File: src/rtl/rv32i_types.sv
// Shared types for the memory-side blocks: arbiter state encoding and port index width.
package rv32i_types;

    localparam int unsigned PORT_IDX_W = 1;

    typedef enum logic [1:0] {
        S_IDLE = 2'd0,
        S_GNT0 = 2'd1,
        S_GNT1 = 2'd2
    } mem_arb_state_t;

endpackage

File: src/rtl/rr_pick.sv
// Two-way request picker: round-robin on ties, or port 0 always wins when fixed is set.
module rr_pick
    import rv32i_types::*;
(
    input  logic [1:0]            req,
    input  logic [PORT_IDX_W-1:0] last,
    input  logic                  fixed,
    output logic [1:0]            pick
);

    always_comb begin
        pick = 2'b00;
        unique case (req)
            2'b01:   pick = 2'b01;
            2'b10:   pick = 2'b10;
            // On a tie, serve the port that did not go last.
            2'b11:   pick = (fixed || last == 1'b1) ? 2'b01 : 2'b10;
            default: pick = 2'b00;
        endcase
    end

endmodule

File: src/rtl/mem_arbiter.sv
// Two-requester memory arbiter; one access outstanding at a time, no preemption.
module mem_arbiter
    import rv32i_types::*;
#(
    parameter int unsigned PRIO_FIXED = 0
) (
    input  logic        clk,
    input  logic        rst,

    input  logic [31:0] p0_addr,
    input  logic        p0_read,
    input  logic        p0_write,
    input  logic [3:0]  p0_wmask,
    input  logic [31:0] p0_wdata,
    output logic [31:0] p0_rdata,
    output logic        p0_resp,

    input  logic [31:0] p1_addr,
    input  logic        p1_read,
    input  logic        p1_write,
    input  logic [3:0]  p1_wmask,
    input  logic [31:0] p1_wdata,
    output logic [31:0] p1_rdata,
    output logic        p1_resp,

    output logic [31:0] mem_addr,
    output logic        mem_read,
    output logic        mem_write,
    output logic [3:0]  mem_wmask,
    output logic [31:0] mem_wdata,
    input  logic [31:0] mem_rdata,
    input  logic        mem_resp,

    output logic [1:0]  gnt
);

    mem_arb_state_t        state_q, state_d;
    logic [PORT_IDX_W-1:0] last_q, last_d;
    logic [1:0]            req;
    logic [1:0]            pick;

    assign req = {p1_read | p1_write, p0_read | p0_write};

    rr_pick u_rr_pick (
        .req   (req),
        .last  (last_q),
        .fixed (PRIO_FIXED != 0),
        .pick  (pick)
    );

    assign p0_rdata = mem_rdata;
    assign p1_rdata = mem_rdata;

    always_ff @(posedge clk) begin
        if (rst) begin
            state_q <= S_IDLE;
            last_q  <= 1'b1;
        end else begin
            state_q <= state_d;
            last_q  <= last_d;
        end
    end

    always_comb begin
        state_d   = state_q;
        last_d    = last_q;
        mem_addr  = 32'h0;
        mem_read  = 1'b0;
        mem_write = 1'b0;
        mem_wmask = 4'h0;
        mem_wdata = 32'h0;
        p0_resp   = 1'b0;
        p1_resp   = 1'b0;
        gnt       = 2'b00;

        // Outputs are held quiet while rst is high so an in-flight access is dropped at once.
        if (!rst) begin
            unique case (state_q)
                S_IDLE: begin
                    if (pick[0]) begin
                        state_d = S_GNT0;
                    end else if (pick[1]) begin
                        state_d = S_GNT1;
                    end
                end
                S_GNT0: begin
                    gnt       = 2'b01;
                    mem_addr  = p0_addr;
                    mem_read  = p0_read;
                    mem_write = p0_write;
                    mem_wmask = p0_wmask;
                    mem_wdata = p0_wdata;
                    if (!req[0]) begin
                        state_d = S_IDLE;
                    end else if (mem_resp) begin
                        p0_resp = 1'b1;
                        last_d  = 1'b0;
                        state_d = S_IDLE;
                    end
                end
                S_GNT1: begin
                    gnt       = 2'b10;
                    mem_addr  = p1_addr;
                    mem_read  = p1_read;
                    mem_write = p1_write;
                    mem_wmask = p1_wmask;
                    mem_wdata = p1_wdata;
                    if (!req[1]) begin
                        state_d = S_IDLE;
                    end else if (mem_resp) begin
                        p1_resp = 1'b1;
                        last_d  = 1'b1;
                        state_d = S_IDLE;
                    end
                end
                default: state_d = S_IDLE;
            endcase
        end
    end

endmodule

File: config.mk
export PLATFORM = asap7
export DESIGN_NAME = mem_arbiter
export DESIGN_NICKNAME = d
export VERILOG_FILES = /design/src/rtl/rv32i_types.sv /design/src/rtl/rr_pick.sv /design/src/rtl/mem_arbiter.sv
export SDC_FILE = /design/constraint.sdc
export NUM_CORES = 1
export LEC_CHECK = 0
export BUFFER_PORTS_ARGS = -buffer_cell BUFx3_ASAP7_75t_R
export CAP_MARGIN = 20
export CORE_AREA = 1 1 9.8 10
export CORNER = TC
export CTS_BUF_LIST = BUFx4_ASAP7_75t_R
export DETAILED_ROUTE_END_ITERATION = 8
export DIE_AREA = 0 0 10.8 11
export PLACE_DENSITY = 0.84
export SLEW_MARGIN = 20
export SYNTH_ARGS = -nofsm -noshare
export SYNTH_HDL_FRONTEND = slang
export SYNTH_HIERARCHICAL = 1
export SYNTH_MINIMUM_KEEP_SIZE = 0
export SYNTH_SLANG_ARGS = --single-unit
File: constraint.sdc
# times in ps, capacitances in fF
create_clock -name clk -period 260 [get_ports clk]
set_input_delay 39 -clock clk [delete_from_list [all_inputs] [get_ports clk]]
set_output_delay 39 -clock clk [all_outputs]
set_load 3 [all_outputs]
Word level (Yosys, flattened, before mapping)
Cells that the tools add are included.
{ "word_totals": {"reg_bits": 3, "inputBits": 175, "out_inout_bits": 138, "word_cells": 49} }
{ "classes": {"eq_ne": 10, "muxes": 32, "n_bitwise": 2, "n_reduce_logical": 3} }
{ "op_table": {"columns": ["operator", "count"], "rows": [
  ["one-hot mux 32 bit (2 select lines)", 2],
  ["2-to-1 mux 32 bit", 2],
  ["2-to-1 mux 2 bit", 7],
  ["2-to-1 mux 1 bit", 13],
  ["one-hot mux 2 bit (3 select lines)", 2],
  ["!= test 2 bit (second input constant)", 4],
  ["one-hot mux 4 bit (2 select lines)", 1],
  ["== test 2 bit (second input constant)", 3],
  ["one-hot mux 1 bit (2 select lines)", 3],
  ["AND reduction 5 bit", 1],
  ["== test 2 x 1 -> 1 bit (second input constant)", 2],
  ["2-to-1 mux 4 bit", 1],
  ["one-hot mux 2 bit (2 select lines)", 1],
  ["!= test 3 bit (second input constant)", 1],
  ["logical NOT 2 bit", 1],
  ["bitwise OR 1 bit", 2],
  ["nonzero test 2 bit", 1]
]} }

Logic depth before layout (Yosys ltp)
Gate-level depths: netlist of the first run.
{ "logic_depth": {"word_depth": 6, "depth_mapped": 7, "depth_no_buf": 6} }

Cells and area by module
Netlist of the first run, hierarchy kept.
{ "modules_own_cells": {"columns": ["mod", "n_inst", "cells_each", "area_per_inst_um2", "seq_area_each_um2"], "rows": [
  ["mem_arbiter", 1, 176, 19.464, 0.875],
  ["rr_pick", 1, 4, 0.350, 0.000]
]} }

Worst setup path after synthesis of the first run
No wires, ideal clock.
{ "synth_path": {"path_type": "reg2out", "startpoint": "register state_q[1]", "endpoint": "output mem_addr[0]", "arrival_ps": 171.9, "required_time_ps": 221.0, "path_slack_ps": 49.1, "stages_incl_launch_ff": 6, "n_path_buf": 2, "cell_sequence": "DFFHQNx1 INVx1 AND3x1 BUFx6f BUFx6f AO22x2"} }
{ "synth_between": {"elab_chain_cells": 3, "word_cells_on_any_way": 4, "classes_between": "eq/ne (2); mux (2)"} }
{ "synth_rtl": {"columns": ["element", "line", "source"], "rows": [
  ["from (decl)", "mem_arbiter.sv:37", "mem_arb_state_t state_q, state_d;"],
  ["from (signal assigned)", "mem_arbiter.sv:59", "state_q <= state_d;"],
  ["== test 2 bit or == test 2 x 1 -> 1 bit (tied branches)", "mem_arbiter.sv:78", "unique case (state_q)"],
  ["one-hot mux 32 bit (2 select lines) (*)", "mem_arbiter.sv:78", null],
  ["2-to-1 mux 32 bit (*)", "mem_arbiter.sv:77", "if (!rst) begin"],
  ["to (decl)", "mem_arbiter.sv:26", "output logic [31:0] mem_addr,"]
]} }
Mark *: on every way between the ends. The rest lies on a longest branch, timed or not.

Worst setup path after layout of the first run
{ "layout_path": {"startpoint": "register state_q[0]", "endpoint": "output mem_write"} }
{ "layout_between": {"elab_chain_cells": 3, "word_cells_on_any_way": 4, "classes_between": "eq/ne (2); mux (2)"} }
{ "layout_rtl": {"columns": ["element", "line", "source"], "rows": [
  ["== test 2 bit or == test 2 x 1 -> 1 bit (tied branches)", "mem_arbiter.sv:78", null],
  ["one-hot mux 1 bit (2 select lines) (*)", "mem_arbiter.sv:78", null],
  ["2-to-1 mux 1 bit (*)", "mem_arbiter.sv:77", null],
  ["to (decl)", "mem_arbiter.sv:28", "output logic mem_write,"]
]} }
Marked as above.

==> results of run 1 <==
## where the power goes
group,switching [uW],internal [uW],total [uW]
Clock,7.04,27.1,34.2
Combinational,55.5,106,162
Sequential,0.580,15.3,15.9
## kinds of logic (layout without fill, tap and decap cells)
family	count (synthesis)	count (layout)	synth area share, %
AOI/OAI and AO/OA	75	75	54.45
DFF	3	3	4.415
and+or+nand+nor	12	13	5.372
other	1	1	0.2208
buffers and inverters	89	246	35.54
## cells in the final DEF (no fill, tap or decap)
master	n
OR4x1	1
OA21x2	1
AND2x4	1
AOI21x1	1
BUFx3	149
AO221x1	1
AO22x2	70
AND3x1	2
AND2x2	3
DFFHQNx1	3
NOR2x1	1
BUFx12f	8
AO32x1	2
TIELOx1	1
AND3x4	3
INVx1	7
OR2x2	2
BUFx6f	77
BUFx4	4
INVx2	1
## metal layers
metal  share of wire, %  global-route usage [%]  up-vias
M1                    -                       -      923
M2                   29                   14.83     1092
M3                   39                   15.13      256
M4                   18                   6.340      171
M5                   12                   6.123       34
M6                  1.7                   1.742        4
M7                    0                       0        -
## path summary, 6_finish.rpt
path | start | depth (start not counted) | to
setup reg to reg | state_q[0]$_SDFFE_PP0P_ | 4 | state_q[1]$_SDFFE_PP0P_
hold reg to reg | last_q$_SDFFE_PP1P_ | 2 | last_q$_SDFFE_PP1P_
setup / recovery | state_q[0]$_SDFFE_PP0P_ | 5 | mem_write
hold / removal | rst | 2 | last_q$_SDFFE_PP1P_
## cell type report
cell class              count  share of cell area [%]
flip-flops and latches      3                   2.066
clock buffers               4                  0.9642
well taps                  66                   4.545
inverters                   8                  0.8609
repair buffers            234                   62.26
multi-input cells          88                   29.20
tie cells                   1                  0.1033
## sequential cells by signal, indices dropped and copies added, names as in the netlist
register / cells
last_q: 1
state_q: 2
## metrics by stage
step	instances	power, uW	hold WS (ps)
5_1_grt	404	218.8	19.77
6_report	404	211.8	20.34
3_5_place_dp	385	146.0	66.60
2_1_floorplan	180	102.1	48.58
3_3_place_gp	385	145.0	67.01
4_1_cts	395	208.0	20.29
## repair_timing
action	CTS	global route
endpoints found under the hold margin	0	0
cloned	4	8
pin swaps	2	2
endpoints found under the setup margin	72	72
resized for setup	89	23
setup buffers	2	1
==> metrics, run 1 <==
Area after DPL=34.54 sq um; synth top area cells=AO22x2, BUFx2, BUFx6f; post-route ant nets=0; headroom to the max-slew limit=about nine tenths; unrepaired setup endpoints after global routing=true; DRT Wirelength=around 960 microns; Reg2Reg Setup Slack=between 70 and 80 ps; Util after Layout=54.32%; #FFs+latches synth=3; share of layout cells above drive strength 1=94.38%; vias in the first global route=between 2000 and 3000; via count=2480; Synthesis Warnings=33; CTS H-tree lvls=1; Critical path buffers and inverters=3; leading area contributor after synthesis=AO22x2; M3 wire len=374 microns; Residual DRC=0; Max Clk Rate=3683 MHz; M4 WL=172 microns; Leakage=0.06259 uW; largest net degree at the start of global routing=20; startpoint class of the critical path=flip-flop; count leader, synth=AO22x2; Crit-path slowest cell=DFFHQNx1; clock transition at the registers of the reported paths=10 ps; M2 WL=273 microns; Data arrival, critical path=233 ps; DRT Pass-1 Iters=2; status=finished with violations; P&R area growth vs syn=113.7%; GPL Wtd Cong=0.5543; Least-Margin Pin Slew=roughly 36 ps; syn_nets=355; final hold vios=0; CTS tree=done; total negative slack=-674.2 ps; ys flop type=DFFHQNx1; gr usage total=8.700%; Num CTS Buffers=3; Final setup viols=just over 70; slowest cell delay on critical path=55 ps; row count=33; pre-CTS setup slack=24.15 ps; top-area cell type share of the netlist area=50.77%; core footprint=77.94 sq um; hold buffers post-CTS=0; Net count, final=a little over 500; synth cell count leaders=AO22x2, BUFx2, BUFx6f; # port buffers=approximately 220; Crit Path Category=reg2out; Register Area=0.8748 sq um; dpl hpwl=729.7 microns; Most common cell on crit path=BUFx6f; clock latency on the worst-skew pair=44 ps; Final min period=271.5 ps; Setup Skew=roughly 0.66 ps; wire length per cell=2.364 microns; Syn Inst Count=180; Max Slew Vio Count=0; fillcell total=366; Setup crit end kind=output pin; synthesized area per cell=~0.11 sq um; clk buf depth=2; multi-input logic area=12.36 sq um; clk sinks=3; die area=between 100 and 150 sq um; # diodes=0; critical path's top delay family=buffers and inverters; Final period util=104.4%; Chip Width=10.80 microns; I/O pin total=between 300 and 400; Max IR drop VDD=1.176 mV; Via density=6.139; initial core utilization=roughly a quarter; failing checks=setup timing; fin area=between 40 and 50 sq um; Max-cap violations=0; WP data required=221 ps; first-pass GRT wire length=around 1.3 mm; Yosys cell types=18; final worst setup slack=-11.51 ps; die height=11 microns; register area share after synthesis=approximately 4.4%; DRT iter0 DRCs=56; worst min path class=in2reg; Post-synth ARST share=0%; worst path cell trace=BUFx3, AND3x4, BUFx6f, AO22x2, BUFx6f; CTS root buf=BUFx4; gr ovfl total=0; mapped cell area=19.81 sq um; PwrDens=5002 mW/mm^2; critical path fanouts, max=9
(Power assumes the default switching activity.)
==> inputs of run 2 (changes only) <==
--- a/config.mk
+++ b/config.mk
@@ -12,6 +12,7 @@
 export CTS_BUF_LIST = BUFx4_ASAP7_75t_R
 export DETAILED_ROUTE_END_ITERATION = 8
 export DIE_AREA = 0 0 10.8 11
+export GPL_TIMING_DRIVEN = 0
 export PLACE_DENSITY = 0.84
 export SLEW_MARGIN = 20
 export SYNTH_ARGS = -nofsm -noshare
==> run 2 against run 1 <==
The flow still finishes with violations (setup timing). Sequential power barely moved. Sequential share of layout area fell by 0.22 points. Clock skew barely moved. Total power rose by 14%. Maximum frequency fell by 3.1%. Final area rose by 12%. Via count rose by 24%. Clock power fell by 1%. First-iteration DRC count fell by 41%.
==> metrics, run 2 (same netlist as run 1, synthesis figures left out) <==
Data arrival, critical path=241 ps; gr usage total=10.59%; gr ovfl total=0; failing checks=setup timing; Net count, final=642; Area after DPL=approximately 46 sq um; Max Slew Vio Count=0; Setup crit end kind=output pin; Sw Ratio=33.62%; dpl hpwl=1.013 mm; Crit Path Category=reg2out; Final period util=107.8%; first-pass GRT wire length=1.590 mm; critical path fanouts, max=10; NetSw=81.34 uW; critical path's top delay family=buffers and inverters; Max IR drop VDD=approximately 1.1 mV; hold buffers post-CTS=0; Least-Margin Pin Slew=35.06 ps; M3 wire len=around 460 microns; vias in the first global route=~3200; CTS H-tree lvls=1; most common cell after layout, fill and taps aside=BUFx3; M4 WL=237 microns; Biggest register=state_q; Critical path buffers and inverters=4; # port buffers=280; M2 WL=286 microns; HP Start=rst; Num CTS Buffers=3; Largest regs=state_q: 2 flops, last_q: 1 flops; Chip Width=10.80 microns; share of layout cells above drive strength 1=95.49%; clk buf depth=2; Min Hold Slack=21.30 ps; fillcell total=437; WP data required=between 200 and 250 ps; PwrDens=between 5000 and 6000 mW/mm^2; GPL Wtd Cong=0.5778; clock latency on the worst-skew pair=43 ps; core footprint=about 78 sq um; Logic pwr share=79.4%; Residual DRC=0; via count=3064; CTS root buf=BUFx4; Crit-path slowest cell=DFFHQNx1; clk sinks=3; hold-critical path depth=2; DRT Pass-1 Iters=3; Max-cap violations=0; # diodes=0; P&R area growth vs syn=138.8%; clock transition at the registers of the reported paths=just under 10 ps; Util after Layout=60.70%; CTS tree=done; Int Power=between 150 and 200 uW; post-route ant nets=0; final hold vios=0; die height=11 microns; Setup Skew=0.6492 ps; Design Power=roughly 240 uW; largest net degree at the start of global routing=11; worst r2r src=last_q$_SDFFE_PP1P_; Clk pwr share=14.0%; commonest non-fill, non-tap cells in the layout=BUFx3, AO22x2, BUFx2; sequential cell fraction of total power=6.6%; slowest cell delay on critical path=59 ps; Leakage=0.05809 uW; Final min period=280.3 ps; Reg2Reg Setup Slack=82 ps; final worst setup slack=-20.28 ps; startpoint class of the critical path=flip-flop; RR Endpoint=state_q[1]$_SDFFE_PP0P_; I/O pin total=313; status=finished with violations; DRT Wirelength=around 1.1 mm; DRT iter0 DRCs=33; Hold Crit Endpoint=last_q$_SDFFE_PP1P_; Via density=5.759; max reg flops=2; initial core utilization=25.42%; Max Clk Rate=around 3600 MHz; wire length per cell=2.079 microns; unrepaired setup endpoints after global routing=true; die area=118.8 sq um; worst path cell trace=INVx1, AND3x1, BUFx6f, BUFx4f, AO22x2, BUFx3; headroom to the max-slew limit=between 80 and 90%; row count=33; worst min path class=in2reg; fin area=roughly 47 sq um; Final setup viols=69; R2R depth=6
-- run 2: changes by cell type in the layout (fill, tap and decap cells not counted) --
cell,before,now
AND3x4,3,1
AO22x2,70,69
AO22x1,0,1
BUFx3,149,284
AND3x1,2,3
AND2x4,1,0
AND2x2,3,4
BUFx4f,0,3
BUFx6f,77,11
BUFx12f,8,1
BUFx2,0,64
-- run 2: power groups by stage --
stage / logic (uW) / clock network (uW) / registers (uW)
floorplan: 85.8 / 0 / 16.3
global placement: 189 / 0 / 16.3
detailed placement: 190 / 0 / 16.3
CTS: 191 / 34.0 / 16.0
global route: 199 / 34.8 / 16.1
finish: 192 / 33.8 / 16.0
-- run 2: how the worst max path moves through the flow --
stage          depth (start not counted)            to                    start
2_1_floorplan                          5   mem_addr[0]  state_q[1]$_SDFFE_PP0P_
3_3_place_gp                           6  mem_addr[25]  state_q[1]$_SDFFE_PP0P_
4_1_cts                                6  mem_addr[25]  state_q[1]$_SDFFE_PP0P_
6_report                               6   mem_addr[3]  state_q[0]$_SDFFE_PP0P_
3_5_place_dp                           6  mem_addr[25]  state_q[0]$_SDFFE_PP0P_
5_1_grt                                6  mem_addr[21]  state_q[1]$_SDFFE_PP0P_
-- run 2: worst reg2reg max path: stages, from the launching register on --
cell,delay (ps)
DFFHQNx1,48
INVx1,11
OR2x2,26
OA21x2,25
INVx1,9
AND3x1,23
AO32x1,25
-- run 2: metrics by stage --
stage / setup TNS [ps] / worst slack (ps) / std cells
2_1_floorplan: 0 / 49.08 / 180
3_3_place_gp: 0 / 22.70 / 526
3_5_place_dp: 0 / 21.91 / 526
4_1_cts: -1343 / -23.02 / 531
5_1_grt: -1616 / -26.23 / 532
6_report: -1158 / -20.28 / 532
-- run 2: what timing repair did --
action / in CTS / in global routing
cloned: 1 / 0
setup buffers: 0 / 1
gates resized for setup: 7 / 6
endpoints found under the setup margin: 70 / 72
-- run 2: routing by layer --
layer,track usage [%],part of all wire (%)
M2,17.88,26
M4,7.671,21
M7,0,0
M5,5.878,11
M6,0,0
M3,20.74,42
-- run 2: cell type report --
cell class	count	area, sq um	share of cell area, %
Buffer	81	7.057	14.92
Multi-Input combinational cell	87	11.97	25.30
Inverter	8	0.3645	0.7704
Tie cell	1	0.04374	0.09245
Tap cell	66	1.925	4.068
Sequential cell	3	0.8748	1.849
Clock buffer	4	0.4082	0.8629
Timing Repair Buffer	282	24.67	52.14
==> inputs of run 3 (changes only) <==
--- a/config.mk
+++ b/config.mk
@@ -14,6 +14,7 @@
 export DIE_AREA = 0 0 10.8 11
 export GPL_TIMING_DRIVEN = 0
 export PLACE_DENSITY = 0.84
+export SKIP_LAST_GASP = 1
 export SLEW_MARGIN = 20
 export SYNTH_ARGS = -nofsm -noshare
 export SYNTH_HDL_FRONTEND = slang
==> run 3 against run 2 <==
The run still ends with setup timing unresolved. First-iteration DRC count stayed put. Setup slack stayed put. Clock skew stayed put. Non-clock buffer count stayed put. Hold slack stayed put. Critical path type unchanged. Sequential cell count stayed put. Critical endpoint unchanged. Combinational power hardly changed. Sequential share of layout area stayed put. Maximum frequency stayed put.
==> metrics, run 3 (same netlist as run 1, synthesis figures left out) <==
Util after Layout=60.70%; failing checks=setup timing; worst path cell trace=INVx1, AND3x1, BUFx6f, BUFx4f, AO22x2, BUFx3; Hold Crit Endpoint=last_q$_SDFFE_PP1P_; PwrDens=5115 mW/mm^2; row count=33; Setup crit end kind=output pin; DRT Pass-1 Iters=3; CTS tree=done; # port buffers=280; critical path fanouts, max=10; GPL Wtd Cong=0.5778; Logic pwr share=79.4%; die area=roughly 120 sq um; final worst setup slack=-20.28 ps; Setup Skew=0.6492 ps; die height=11 microns; Max-cap violations=0; gr usage total=10.59%; Final period util=107.8%; dpl hpwl=1.013 mm; clk sinks=3; Residual DRC=0; Sw Ratio=33.63%; Max Clk Rate=3568 MHz; P&R area growth vs syn=138.8%; hold-critical path depth=2; Crit Path Category=reg2out; sequential cell fraction of total power=about 6.6%; Largest regs=state_q: 2 flops, last_q: 1 flops; Biggest register=state_q; share of layout cells above drive strength 1=95.49%; DRT iter0 DRCs=33; Least-Margin Pin Slew=35.06 ps; CTS root buf=BUFx4; clock latency on the worst-skew pair=43 ps; clock transition at the registers of the reported paths=10 ps; commonest non-fill, non-tap cells in the layout=BUFx3, AO22x2, BUFx2; Final setup viols=69; via count=about 3100; HP Start=rst; Max IR drop VDD=1.113 mV; Data arrival, critical path=241 ps; gr ovfl total=0; R2R depth=6; Num CTS Buffers=3; NetSw=81.37 uW; initial core utilization=25.42%; startpoint class of the critical path=flip-flop; Final min period=280.3 ps; Via density=around 5.8; fillcell total=roughly 440; slowest cell delay on critical path=59 ps; pre-CTS setup slack=21.91 ps; # diodes=0; total negative slack=-1159 ps; worst min path class=in2reg; largest net degree at the start of global routing=11; WP data required=between 200 and 250 ps; Max Slew Vio Count=0; CTS H-tree lvls=1; Reg2Reg Setup Slack=around 82 ps; headroom to the max-slew limit=89.04%; most common cell after layout, fill and taps aside=BUFx3; I/O pin total=313; Crit-path slowest cell=DFFHQNx1; wire length per cell=approximately 2.1 microns; vias in the first global route=3212; core footprint=between 70 and 80 sq um; max reg flops=2; Clk pwr share=between 10% and 20%; clk buf depth=2; first-pass GRT wire length=roughly 1.6 mm; Chip Width=10.80 microns; status=finished with violations; final hold vios=0; worst r2r src=last_q$_SDFFE_PP1P_; Int Power=approximately 160 uW; DRT Wirelength=1.107 mm; unrepaired setup endpoints after global routing=true; Leakage=slightly below 0.06 uW; Net count, final=642; post-route ant nets=0; RR Endpoint=state_q[1]$_SDFFE_PP0P_
run 3: cell counts in the layout (fill, tap and decap cells not counted):
No cell type changed its count.
run 3: layer usage:
metal,wire [microns],GRT usage (%),up-vias
M5,123,5.878,0
M3,459,20.74,366
M4,237,7.671,164
M2,287,17.88,1364
M1,-,-,1177
M6,0,0,0
M7,0,0,-
run 3: metrics by stage:
step | cell area, sq um | total power, uW | hold slack, ps | cells
3_5_place_dp | 46.23 | 206.4 | 66.73 | 526
4_1_cts | 46.89 | 241.5 | 20.82 | 531
3_3_place_gp | 46.23 | 204.9 | 67.22 | 526
5_1_grt | 47.31 | 249.8 | 21.53 | 532
2_1_floorplan | 19.81 | 102.1 | 48.58 | 180
6_report | 47.31 | 242.0 | 21.30 | 532
run 3: worst max-delay path: cells and delay by family (launching register included):
kind / cells / cell delay, ps
buf+inv: 4 / 85
simple gates: 1 / 28
compound gates: 1 / 24
flops: 1 / 59
run 3: final cells by class:
class	count	area [sq um]	share of cell area, %
tap	66	1.925	4.068
sequential	3	0.8748	1.849
buffer	81	7.057	14.92
timing repair buffer	282	24.67	52.14
inverter	8	0.3645	0.7704
multi-input combinational	87	11.97	25.30
tie	1	0.04374	0.09245
clock buffer	4	0.4082	0.8629
run 3: worst max-delay path by stage:
stage,startpoint,end,cells after the start
after floorplan,state_q[1]$_SDFFE_PP0P_,mem_addr[0],5
after global placement,state_q[1]$_SDFFE_PP0P_,mem_addr[25],6
after detailed placement,state_q[0]$_SDFFE_PP0P_,mem_addr[25],6
after CTS,state_q[1]$_SDFFE_PP0P_,mem_addr[25],6
after global routing,state_q[1]$_SDFFE_PP0P_,mem_addr[21],6
final,state_q[0]$_SDFFE_PP0P_,mem_addr[3],6
run 3: what timing repair did:
action                                  4_1_cts  5_1_grt
hold endpoints to repair                      0        0
resized for setup                             7        6
setup buffers                                 0        1
endpoints found under the setup margin       70       72
hold buffers                                  0        0
gates cloned                                  1        0
run 3: power groups by stage:
stage                     clock network, uW  registers (uW)  logic (uW)
after floorplan                           0            16.3        85.8
after global placement                    0            16.3         189
after detailed placement                  0            16.3         190
after CTS                              34.0            16.0         191
after global routing                   34.8            16.1         199
final                                  33.8            16.0         192
